## src/rtl/apb_master_ctrl.sv

```systemverilog
// Single-request APB master: turns a valid/ready request into an APB SETUP/ACCESS
// transfer and reports completion with a one-cycle response pulse.
module apb_master_ctrl #(
  parameter int ADDR_W  = 8,
  parameter int DATA_W  = 32,
  parameter int TIMEOUT = 16
) (
  input  logic              clk,
  input  logic              rst_n,
  input  logic              req_valid,
  output logic              req_ready,
  input  logic              req_write,
  input  logic [ADDR_W-1:0] req_addr,
  input  logic [DATA_W-1:0] req_wdata,
  output logic              rsp_valid,
  output logic [DATA_W-1:0] rsp_rdata,
  output logic              rsp_err,
  output logic              rsp_timeout,
  output logic [ADDR_W-1:0] paddr,
  output logic              psel,
  output logic              penable,
  output logic              pwrite,
  output logic [DATA_W-1:0] pwdata,
  input  logic [DATA_W-1:0] prdata,
  input  logic              pready,
  input  logic              pslverr
);

  // A zero TIMEOUT still needs a 1-bit counter to stay legal.
  localparam int CW = (TIMEOUT > 0) ? $clog2(TIMEOUT + 1) : 1;

  typedef enum logic [1:0] {IDLE, SETUP, ACCESS} state_t;

  state_t            state, state_nxt;
  logic [CW-1:0]     cnt, cnt_nxt;
  logic [ADDR_W-1:0] paddr_nxt;
  logic [DATA_W-1:0] pwdata_nxt, rsp_rdata_nxt;
  logic              pwrite_nxt, psel_nxt, penable_nxt;
  logic              rsp_valid_nxt, rsp_err_nxt, rsp_timeout_nxt;
  logic              timeout_hit;

  assign req_ready   = (state == IDLE);
  assign timeout_hit = (TIMEOUT != 0) && (cnt == CW'(TIMEOUT - 1));

  always_ff @(posedge clk or negedge rst_n) begin
    if (!rst_n) begin
      state       <= IDLE;
      cnt         <= '0;
      paddr       <= '0;
      pwrite      <= 1'b0;
      pwdata      <= '0;
      psel        <= 1'b0;
      penable     <= 1'b0;
      rsp_valid   <= 1'b0;
      rsp_rdata   <= '0;
      rsp_err     <= 1'b0;
      rsp_timeout <= 1'b0;
    end else begin
      state       <= state_nxt;
      cnt         <= cnt_nxt;
      paddr       <= paddr_nxt;
      pwrite      <= pwrite_nxt;
      pwdata      <= pwdata_nxt;
      psel        <= psel_nxt;
      penable     <= penable_nxt;
      rsp_valid   <= rsp_valid_nxt;
      rsp_rdata   <= rsp_rdata_nxt;
      rsp_err     <= rsp_err_nxt;
      rsp_timeout <= rsp_timeout_nxt;
    end
  end

  always_comb begin
    state_nxt       = state;
    cnt_nxt         = cnt;
    paddr_nxt       = paddr;
    pwrite_nxt      = pwrite;
    pwdata_nxt      = pwdata;
    psel_nxt        = psel;
    penable_nxt     = penable;
    rsp_valid_nxt   = 1'b0;
    rsp_rdata_nxt   = rsp_rdata;
    rsp_err_nxt     = rsp_err;
    rsp_timeout_nxt = rsp_timeout;
    case (state)
      IDLE: begin
        psel_nxt    = 1'b0;
        penable_nxt = 1'b0;
        if (req_valid) begin
          state_nxt  = SETUP;
          paddr_nxt  = req_addr;
          pwrite_nxt = req_write;
          pwdata_nxt = req_wdata;
          psel_nxt   = 1'b1;
          cnt_nxt    = '0;
        end
      end
      SETUP: begin
        state_nxt   = ACCESS;
        penable_nxt = 1'b1;
      end
      ACCESS: begin
        // A ready slave wins over a timeout expiring on the same edge.
        if (pready) begin
          state_nxt       = IDLE;
          psel_nxt        = 1'b0;
          penable_nxt     = 1'b0;
          rsp_valid_nxt   = 1'b1;
          rsp_rdata_nxt   = pwrite ? '0 : prdata;
          rsp_err_nxt     = pslverr;
          rsp_timeout_nxt = 1'b0;
        end else if (timeout_hit) begin
          state_nxt       = IDLE;
          psel_nxt        = 1'b0;
          penable_nxt     = 1'b0;
          rsp_valid_nxt   = 1'b1;
          rsp_rdata_nxt   = '0;
          rsp_err_nxt     = 1'b1;
          rsp_timeout_nxt = 1'b1;
        end else begin
          cnt_nxt = cnt + 1'b1;
        end
      end
      default: begin
        state_nxt   = IDLE;
        psel_nxt    = 1'b0;
        penable_nxt = 1'b0;
      end
    endcase
  end

endmodule

```

## config.mk

```make
export PLATFORM = asap7
export DESIGN_NAME = apb_master_ctrl
export DESIGN_NICKNAME = d
export VERILOG_FILES = /design/src/rtl/apb_master_ctrl.sv
export SDC_FILE = /design/constraint.sdc
export NUM_CORES = 1
export LEC_CHECK = 0
export BUFFER_PORTS_ARGS = -buffer_cell BUFx2_ASAP7_75t_R
export CORE_ASPECT_RATIO = 1.4
export CORE_MARGIN = 1
export CORE_UTILIZATION = 31
export CORNER = TC
export DETAILED_ROUTE_END_ITERATION = 10
export PLACE_DENSITY_LB_ADDON = 0.2
export SLEW_MARGIN = 20
export SYNTH_ARGS = -nofsm -noshare
export SYNTH_HDL_FRONTEND = slang
export SYNTH_SLANG_ARGS = --single-unit
```

## constraint.sdc

```tcl
# times in ps, capacitances in fF
create_clock -name clk -period 570 [get_ports clk]
set_clock_uncertainty 10 [all_clocks]
set_input_delay 114 -clock clk [delete_from_list [all_inputs] [get_ports clk]]
set_output_delay 114 -clock clk [all_outputs]
set_load 5 [all_outputs]
```

==> results of run 1 <==
==> registers in the layout, summed over array words and instances (netlist names) <==
signal       flops
paddr            8
pwdata          32
rsp_valid        1
rsp_timeout      1
rsp_err          1
cnt              5
pwrite           1
penable          1
rsp_rdata       32
psel             1
state            2
==> layer usage <==
metal  share of wire, %  vias to the layer above  wire, microns
M4                  9.2                      102            115
M2                   36                     2226            450
M3                   49                      269            609
M1                    -                     1575              -
M7                    0                        -              0
M6                    0                        0              0
M5                  6.2                        0             78
==> synthesized netlist by cell type, drive strengths merged <==
cell type / count / area (sq um)
AND2: 44 / 3.907
AND3: 5 / 0.4374
AND4: 34 / 3.558
AND5: 1 / 0.1166
AO21: 75 / 6.955
AO211: 1 / 0.2333
AO22: 2 / 0.2624
AO221: 2 / 0.2916
AO32: 1 / 0.1166
AOI21: 2 / 0.2333
AOI22: 1 / 0.1458
BUF: 23 / 2.202
DFFASRHQN: 85 / 32.22
INV: 89 / 3.907
NAND2: 1 / 0.1458
NOR3: 1 / 0.1604
OA21: 2 / 0.2041
OA211: 1 / 0.1166
OR2: 1 / 0.08748
OR3: 3 / 0.2624
OR4: 1 / 0.1021
TIEHI: 1 / 0.04374
==> area by class of cell <==
type / instances / area [sq um] / share of cell area [%]
repair buffers: 159 / 11.69 / 15.79
clock buffers: 12 / 1.443 / 1.949
clock inverters: 4 / 0.3645 / 0.4921
inverters: 89 / 3.907 / 5.276
well taps: 116 / 3.383 / 4.567
tie cells: 85 / 3.718 / 5.020
multi-input cells: 178 / 17.34 / 23.41
flip-flops and latches: 85 / 32.22 / 43.50
==> cell usage in the layout, fill, tap and decap left out, types with 2 or more instances in the layout <==
cell type and n:
AND4x2 6, BUFx4 9, AO21x1 48, AO22x1 2, TIEHIx1 85, OR3x1 3
INVx1 88, AOI21x1 2, BUFx3 2, AND3x1 5, AND2x2 43, DFFASRHQNx1 85
AO21x2 27, BUFx8 3, INVx4 3, AO221x1 2, BUFx2 156, AND4x1 28
OA21x2 2
==> critical path: cells and delay by family, from the launching register on <==
kind / cells / cell delay, ps
AO/OA/AOI/OAI: 2 / 86
buffers and inverters: 1 / 99
flip-flops: 1 / 91
AND/OR/NAND/NOR: 2 / 104
==> per-stage QoR <==
step	worst slack, ps	instances	hold slack [ps]	power (mW)	instance area, sq um
2_1_floorplan	276.4	460	46.11	0.6814	59.38
3_3_place_gp	140.6	712	48.10	0.7954	72.26
3_5_place_dp	132.4	712	49.63	0.7975	72.26
4_1_cts	150.5	728	48.58	0.9086	74.07
5_1_grt	129.5	728	49.47	0.9334	74.07
6_report	155.1	728	48.36	0.8996	74.07
==> power groups by stage <==
stage / Sequential (mW) / Clock, mW / Combinational, mW
6_report: 0.311 / 0.111 / 0.478
5_1_grt: 0.315 / 0.119 / 0.499
4_1_cts: 0.311 / 0.114 / 0.483
3_5_place_dp: 0.316 / 0 / 0.481
3_3_place_gp: 0.316 / 0 / 0.479
2_1_floorplan: 0.312 / 0 / 0.369
==> logic make-up after synthesis <==
kind of cell    Yosys count  synth area share (%)
buf+inv                 112                 10.97
flops                    85                 57.84
other cells               1               0.07851
compound gates           87                 15.36
simple gates             91                 15.76
==> worst min path at each step <==
stage / startpoint / end / slack (ps) / cells after the start
detailed placement: rsp_timeout / rsp_timeout / 50 / 1
global route: rsp_err / rsp_err / 49 / 1
CTS: rsp_err / rsp_err / 49 / 1
finish: rsp_err / rsp_err / 48 / 1
floorplan: rsp_err / rsp_err / 46 / 1
global placement: rsp_err / rsp_err / 48 / 1
==> reports/qor.yml, run 1 <==
clocking:
  cts_buffers: 9
  cts_setup_buffers: 0
  insertion_delay_ps: 64
  cts_max_level: 3
  cts_resized: 0
  clk_pin_slew_ps: 26
  cts-root-buf: "BUFx4"
  hold_buffers: 0
  tritoncts: "built"
  cts_sinks: 85
  clockBufferDepth: 2
timing:
  layout_min_cycle_time_ps: 414.9
  drv_slew: 0
  period_share_pct: 72.78
  finalSetupViolations: 0
  timing.fmax_ghz: 2.410
  hold_viol: 0
  max_slew.worst_pin.slew_ps: 157.7
  slew_headroom_pct: 50.72
  rsz0062_at_grt: "false"
  finalSetupTns_ps: 0
power_and_ir_drop:
  power.internal_mw: 0.5090
  p_comb_share_pct: 53.1
  power.leakage_nw: 48.11
  seqPwrFrac_pct: 34.5
  swShare_pct: 43.41
  vdd.ir_drop.worst_mv: 4.044
  switchingPower_mw: 0.3905
  powerDensity_mw_per_mm2: 12150
  clkPwrFrac_pct: 12.4
routing:
  wl_per_cell_microns: 1.721
  vias_per_cell: 5.731
  routed_wirelength_microns: 1253
  drtIter0Drc: 43
  via_count: 4172
  drc: 0
  antenna_left: 0
  firstDrtPassIters: 4
critical_path:
  worst_path_max_delay_cell: "INVx2"
  cp_data_arrival_time_ps: 450
  crit_end: "cnt[3]"
  rr_worst_depth: 5
  timing.rr.start: "state[0]"
  cpPeakStageDelay_ps: 99
  timing.rr.end: "cnt[3]"
  ff2ff_setup_slack_ps: 155
  critPathLaunch: "state[0]"
  worstPathRequired_ps: 606
  criticalPathCategory: "flip-flop to flip-flop"
  crit_path_cell_trace: "AND2x4 -> NAND2x2 -> INVx2 -> AOI21x1 -> AO221x1"
  startpoint_type: "flip-flop"
  path_max_fanout: 43
  endpoint_kind: "flip-flop"
final_layout:
  nNetsFinal: 685
  layout-drive-gt1-share_pct: 42.32
  antenna_cells: 0
  nFillCells: 936
  syn_to_final_growth_pct: 32.95
  utilization_pct: 41.91
global_routing:
  grt.overflow.total: 0
  grt_busiest_layer: "M3"
  grt_max_degree: 57
  gr-usage-m4_pct: 2.685
  grt_pass1_vias: 4156
  grt_pass1_wl_microns: 1979
  grt.m3_usage_pct: 13.18
  track_usage_pct: 6.424
  grtUsagem2_pct: 12.72
synth:
  netlist_instances: 376
  synth-seq-cells: 85
  syn_area_per_cell_sq_um: 0.1482
  yosys_warnings: 1
  synth.distinct_cells: 29
  synth.cell_area_sq_um: 55.71
  ys_seq_area_share_pct: 57.84
placement:
  dpl.hpwl_microns: 914.1
  gp_congestion: 0.5431
  io_buffer_count: 156
floorplanning:
  initial_core_util_pct: 31.52
  die_area_sq_um: 238.1
  die-height_microns: 17.86
  io_pins: 157
  die_x_microns: 13.33
  rows: 58
  core_area_sq_um: 176.7
hold_path:
  hold_class: "flip-flop to flip-flop"
run:
  maxCapViolCount: 0
status:
  status: "finished, final reports clean"
No activity file was read; power rests on OpenSTA's default activity.
==> inputs of run 2 (changes only) <==
==> constraint.sdc (replaced) <==
# times in ps, capacitances in fF
create_clock -name clk -period 350 [get_ports clk]
set_clock_uncertainty 10 [all_clocks]
set_input_delay 70 -clock clk [delete_from_list [all_inputs] [get_ports clk]]
set_output_delay 70 -clock clk [all_outputs]
set_load 5 [all_outputs]
==> run 2 against run 1 <==
Largest cell class unchanged. Hold slack got worse by 35 ps. Largest power group unchanged. First-iteration DRC count rose by 120%. Design area is 0.55% higher. Combinational power is 63% higher. Global-route usage about the same.
==> reports/qor.yml, run 2 (same netlist as run 1, synthesis figures left out) <==
critical_path:
  endpoint_kind: "output pin"
  crit_buf_inv: 1  # unchanged
  path_delay_family: "flip-flops"
  path_max_fanout: 10  # -77%
  crit_path_cell_trace: "AND2x4 -> BUFx2"
  worst_path_max_delay_cell: "DFFASRHQNx1"
  cp_data_arrival_time_ps: 222  # -229 ps
  worstPathRequired_ps: 270  # -336 ps
  timing.rr.start: "state[1]"
  critPathLaunch: "state[0]"
  criticalPathCategory: "flip-flop to output pin"
  startpoint_type: "flip-flop"
  cpPeakStageDelay_ps: 92  # -8 ps
global_routing:
  grt.overflow.total: 0  # unchanged
  track_usage_pct: 6.466  # +0.042 points
  grt_max_degree: 86  # +51%
  grt_pass1_vias: 4120  # -0.87%
  grt_pass1_wl_microns: 1967  # -0.61%
timing:
  layout_min_cycle_time_ps: 301.7
  rsz0062_at_grt: "false"
  slew_headroom_pct: 44.46  # -6.3 points
  holdWs_ps: 13.01  # -35.35 ps
  period_share_pct: 86.21
  finalSetupTns_ps: 0  # unchanged
  drv_slew: 0  # unchanged
  hold_viol: 0  # unchanged
  timing.fmax_ghz: 3.314
  finalSetupViolations: 0  # unchanged
  max_slew.worst_pin.slew_ps: 177.7  # +20.02 ps
floorplanning:
  core_area_sq_um: 176.7  # unchanged
  die_area_sq_um: 238.1  # unchanged
  io_pins: 157  # unchanged
  die_x_microns: 13.33  # unchanged
  rows: 58  # unchanged
  die-height_microns: 17.86  # unchanged
  initial_core_util_pct: 31.52  # unchanged
routing:
  drc: 0  # unchanged
  wl_per_cell_microns: 1.700  # -1.2%
  routed-wl-m4_microns: 126  # +9.6%
  routed_wirelength_microns: 1243  # -0.80%
  wl_m2_microns: 455  # +1.1%
  via_count: 4159  # -0.31%
  firstDrtPassIters: 3  # -1
  wl_m3_microns: 572  # -6.1%
  antenna_left: 0  # unchanged
  drtIter0Drc: 95  # +120%
  vias_per_cell: 5.689  # -0.72%
run:
  maxCapViolCount: 0  # unchanged
final_layout:
  layout-drive-gt1-share_pct: 42.60  # +0.28 points
  reg_top3: "pwdata: 32 flops, rsp_rdata: 32 flops, paddr: 8 flops"
  nNetsFinal: 688  # +0.44%
  antenna_cells: 0  # unchanged
  nFillCells: 937  # +0.11%
  syn_to_final_growth_pct: 33.68
  final_common_cell: "BUFx2"
  layout_common_cells: "157 x BUFx2, 88 x INVx1, 85 x DFFASRHQNx1, 85 x TIEHIx1, 48 x AO21x1"
  design_area_sq_um: 74.47  # +0.55%
clocking:
  cts_resized: 0  # unchanged
  cts_buffers: 9  # unchanged
  cts_max_level: 3  # unchanged
  clk_pin_slew_ps: 26  # about the same
  tritoncts: "built"
  cts-root-buf: "BUFx4"
  clockBufferDepth: 2  # unchanged
  cts_setup_buffers: 0  # unchanged
  insertion_delay_ps: 64  # about the same
  hold_buffers: 0  # unchanged
  cts_sinks: 85  # unchanged
placement:
  gp_congestion: 0.5361  # -1.3%
  io_buffer_count: 156  # unchanged
  dpl.hpwl_microns: 905.2  # -0.97%
  placed_area_sq_um: 72.58  # +0.44%
power_and_ir_drop:
  power.leakage_nw: 48.74  # +1.3%
  total_power_mw: 1.475  # +64%
  powerDensity_mw_per_mm2: 19800  # +63%
  vdd.ir_drop.worst_mv: 7.013  # +73%
hold_path:
  hold_class: "input pin to async pin"
status:
  status: "finished, final reports clean"
==> run 2: cell types whose count changed in the layout (fill, tap and decap cells not counted) <==
cell | previous run | this run
INVx4 | 3 | 0
BUFx10 | 0 | 2
BUFx3 | 2 | 4
INVx3 | 0 | 2
BUFx2 | 156 | 157
BUFx6f | 1 | 2
BUFx8 | 3 | 2
INVx5 | 1 | 0
==> run 2: layout make-up <==
type / count / area [sq um] / area share, %
timing repair buffer: 162 / 12.01 / 16.13
multi-input combinational: 178 / 17.34 / 23.28
sequential: 85 / 32.22 / 43.27
tap: 116 / 3.383 / 4.542
clock buffer: 14 / 1.750 / 2.349
tie: 85 / 3.718 / 4.992
inverter: 89 / 3.907 / 5.247
clock inverter: 2 / 0.1458 / 0.1958
==> run 2: where the power goes <==
| group | leakage [nW] | internal (mW) | switching, mW | total (mW) |
|---|---|---|---|---|
| combinational | 32.3 | 0.293 | 0.486 | 0.778 |
| clock | 2.39 | 0.0942 | 0.0957 | 0.190 |
| sequential | 14.1 | 0.458 | 0.0481 | 0.506 |
==> run 2: worst reg2reg max path, stage by stage (launching register included) <==
cell and delay [ps]:
DFFASRHQNx1 82, INVx1 41, AND2x2 78, AND4x2 57, AO21x2 18
==> run 2: per-stage QoR <==
step,std cells,setup slack [ps],utilization [%]
global placement,715,56.85,41.07
finish,731,48.27,42.14
CTS,731,46.61,42.14
global route,731,37.76,42.14
detailed placement,715,52.92,41.07
floorplan,460,79.60,-
==> run 2: layer usage <==
metal  part of all wire (%)  global-route usage, %  vias to the layer above
M1                        -                      -                     1581
M2                       37                  13.20                     2218
M3                       46                  12.14                      265
M4                       10                  2.952                       95
M5                      7.2                  3.918                        0
M6                        0                      0                        0
M7                        0                      0                        -
==> run 2: worst paths after layout <==
path | endpoint | slack, ps | cells past startpoint
max in group asynchronous | rsp_timeout | 256 | 2
hold reg to reg | rsp_err | 49 | 1
min in group clk | pwdata[28] | 15 | 2
hold / removal | paddr[1] | 13 | 2
setup reg to reg | rsp_rdata[24] | 50 | 4
setup / recovery | req_ready | 48 | 2
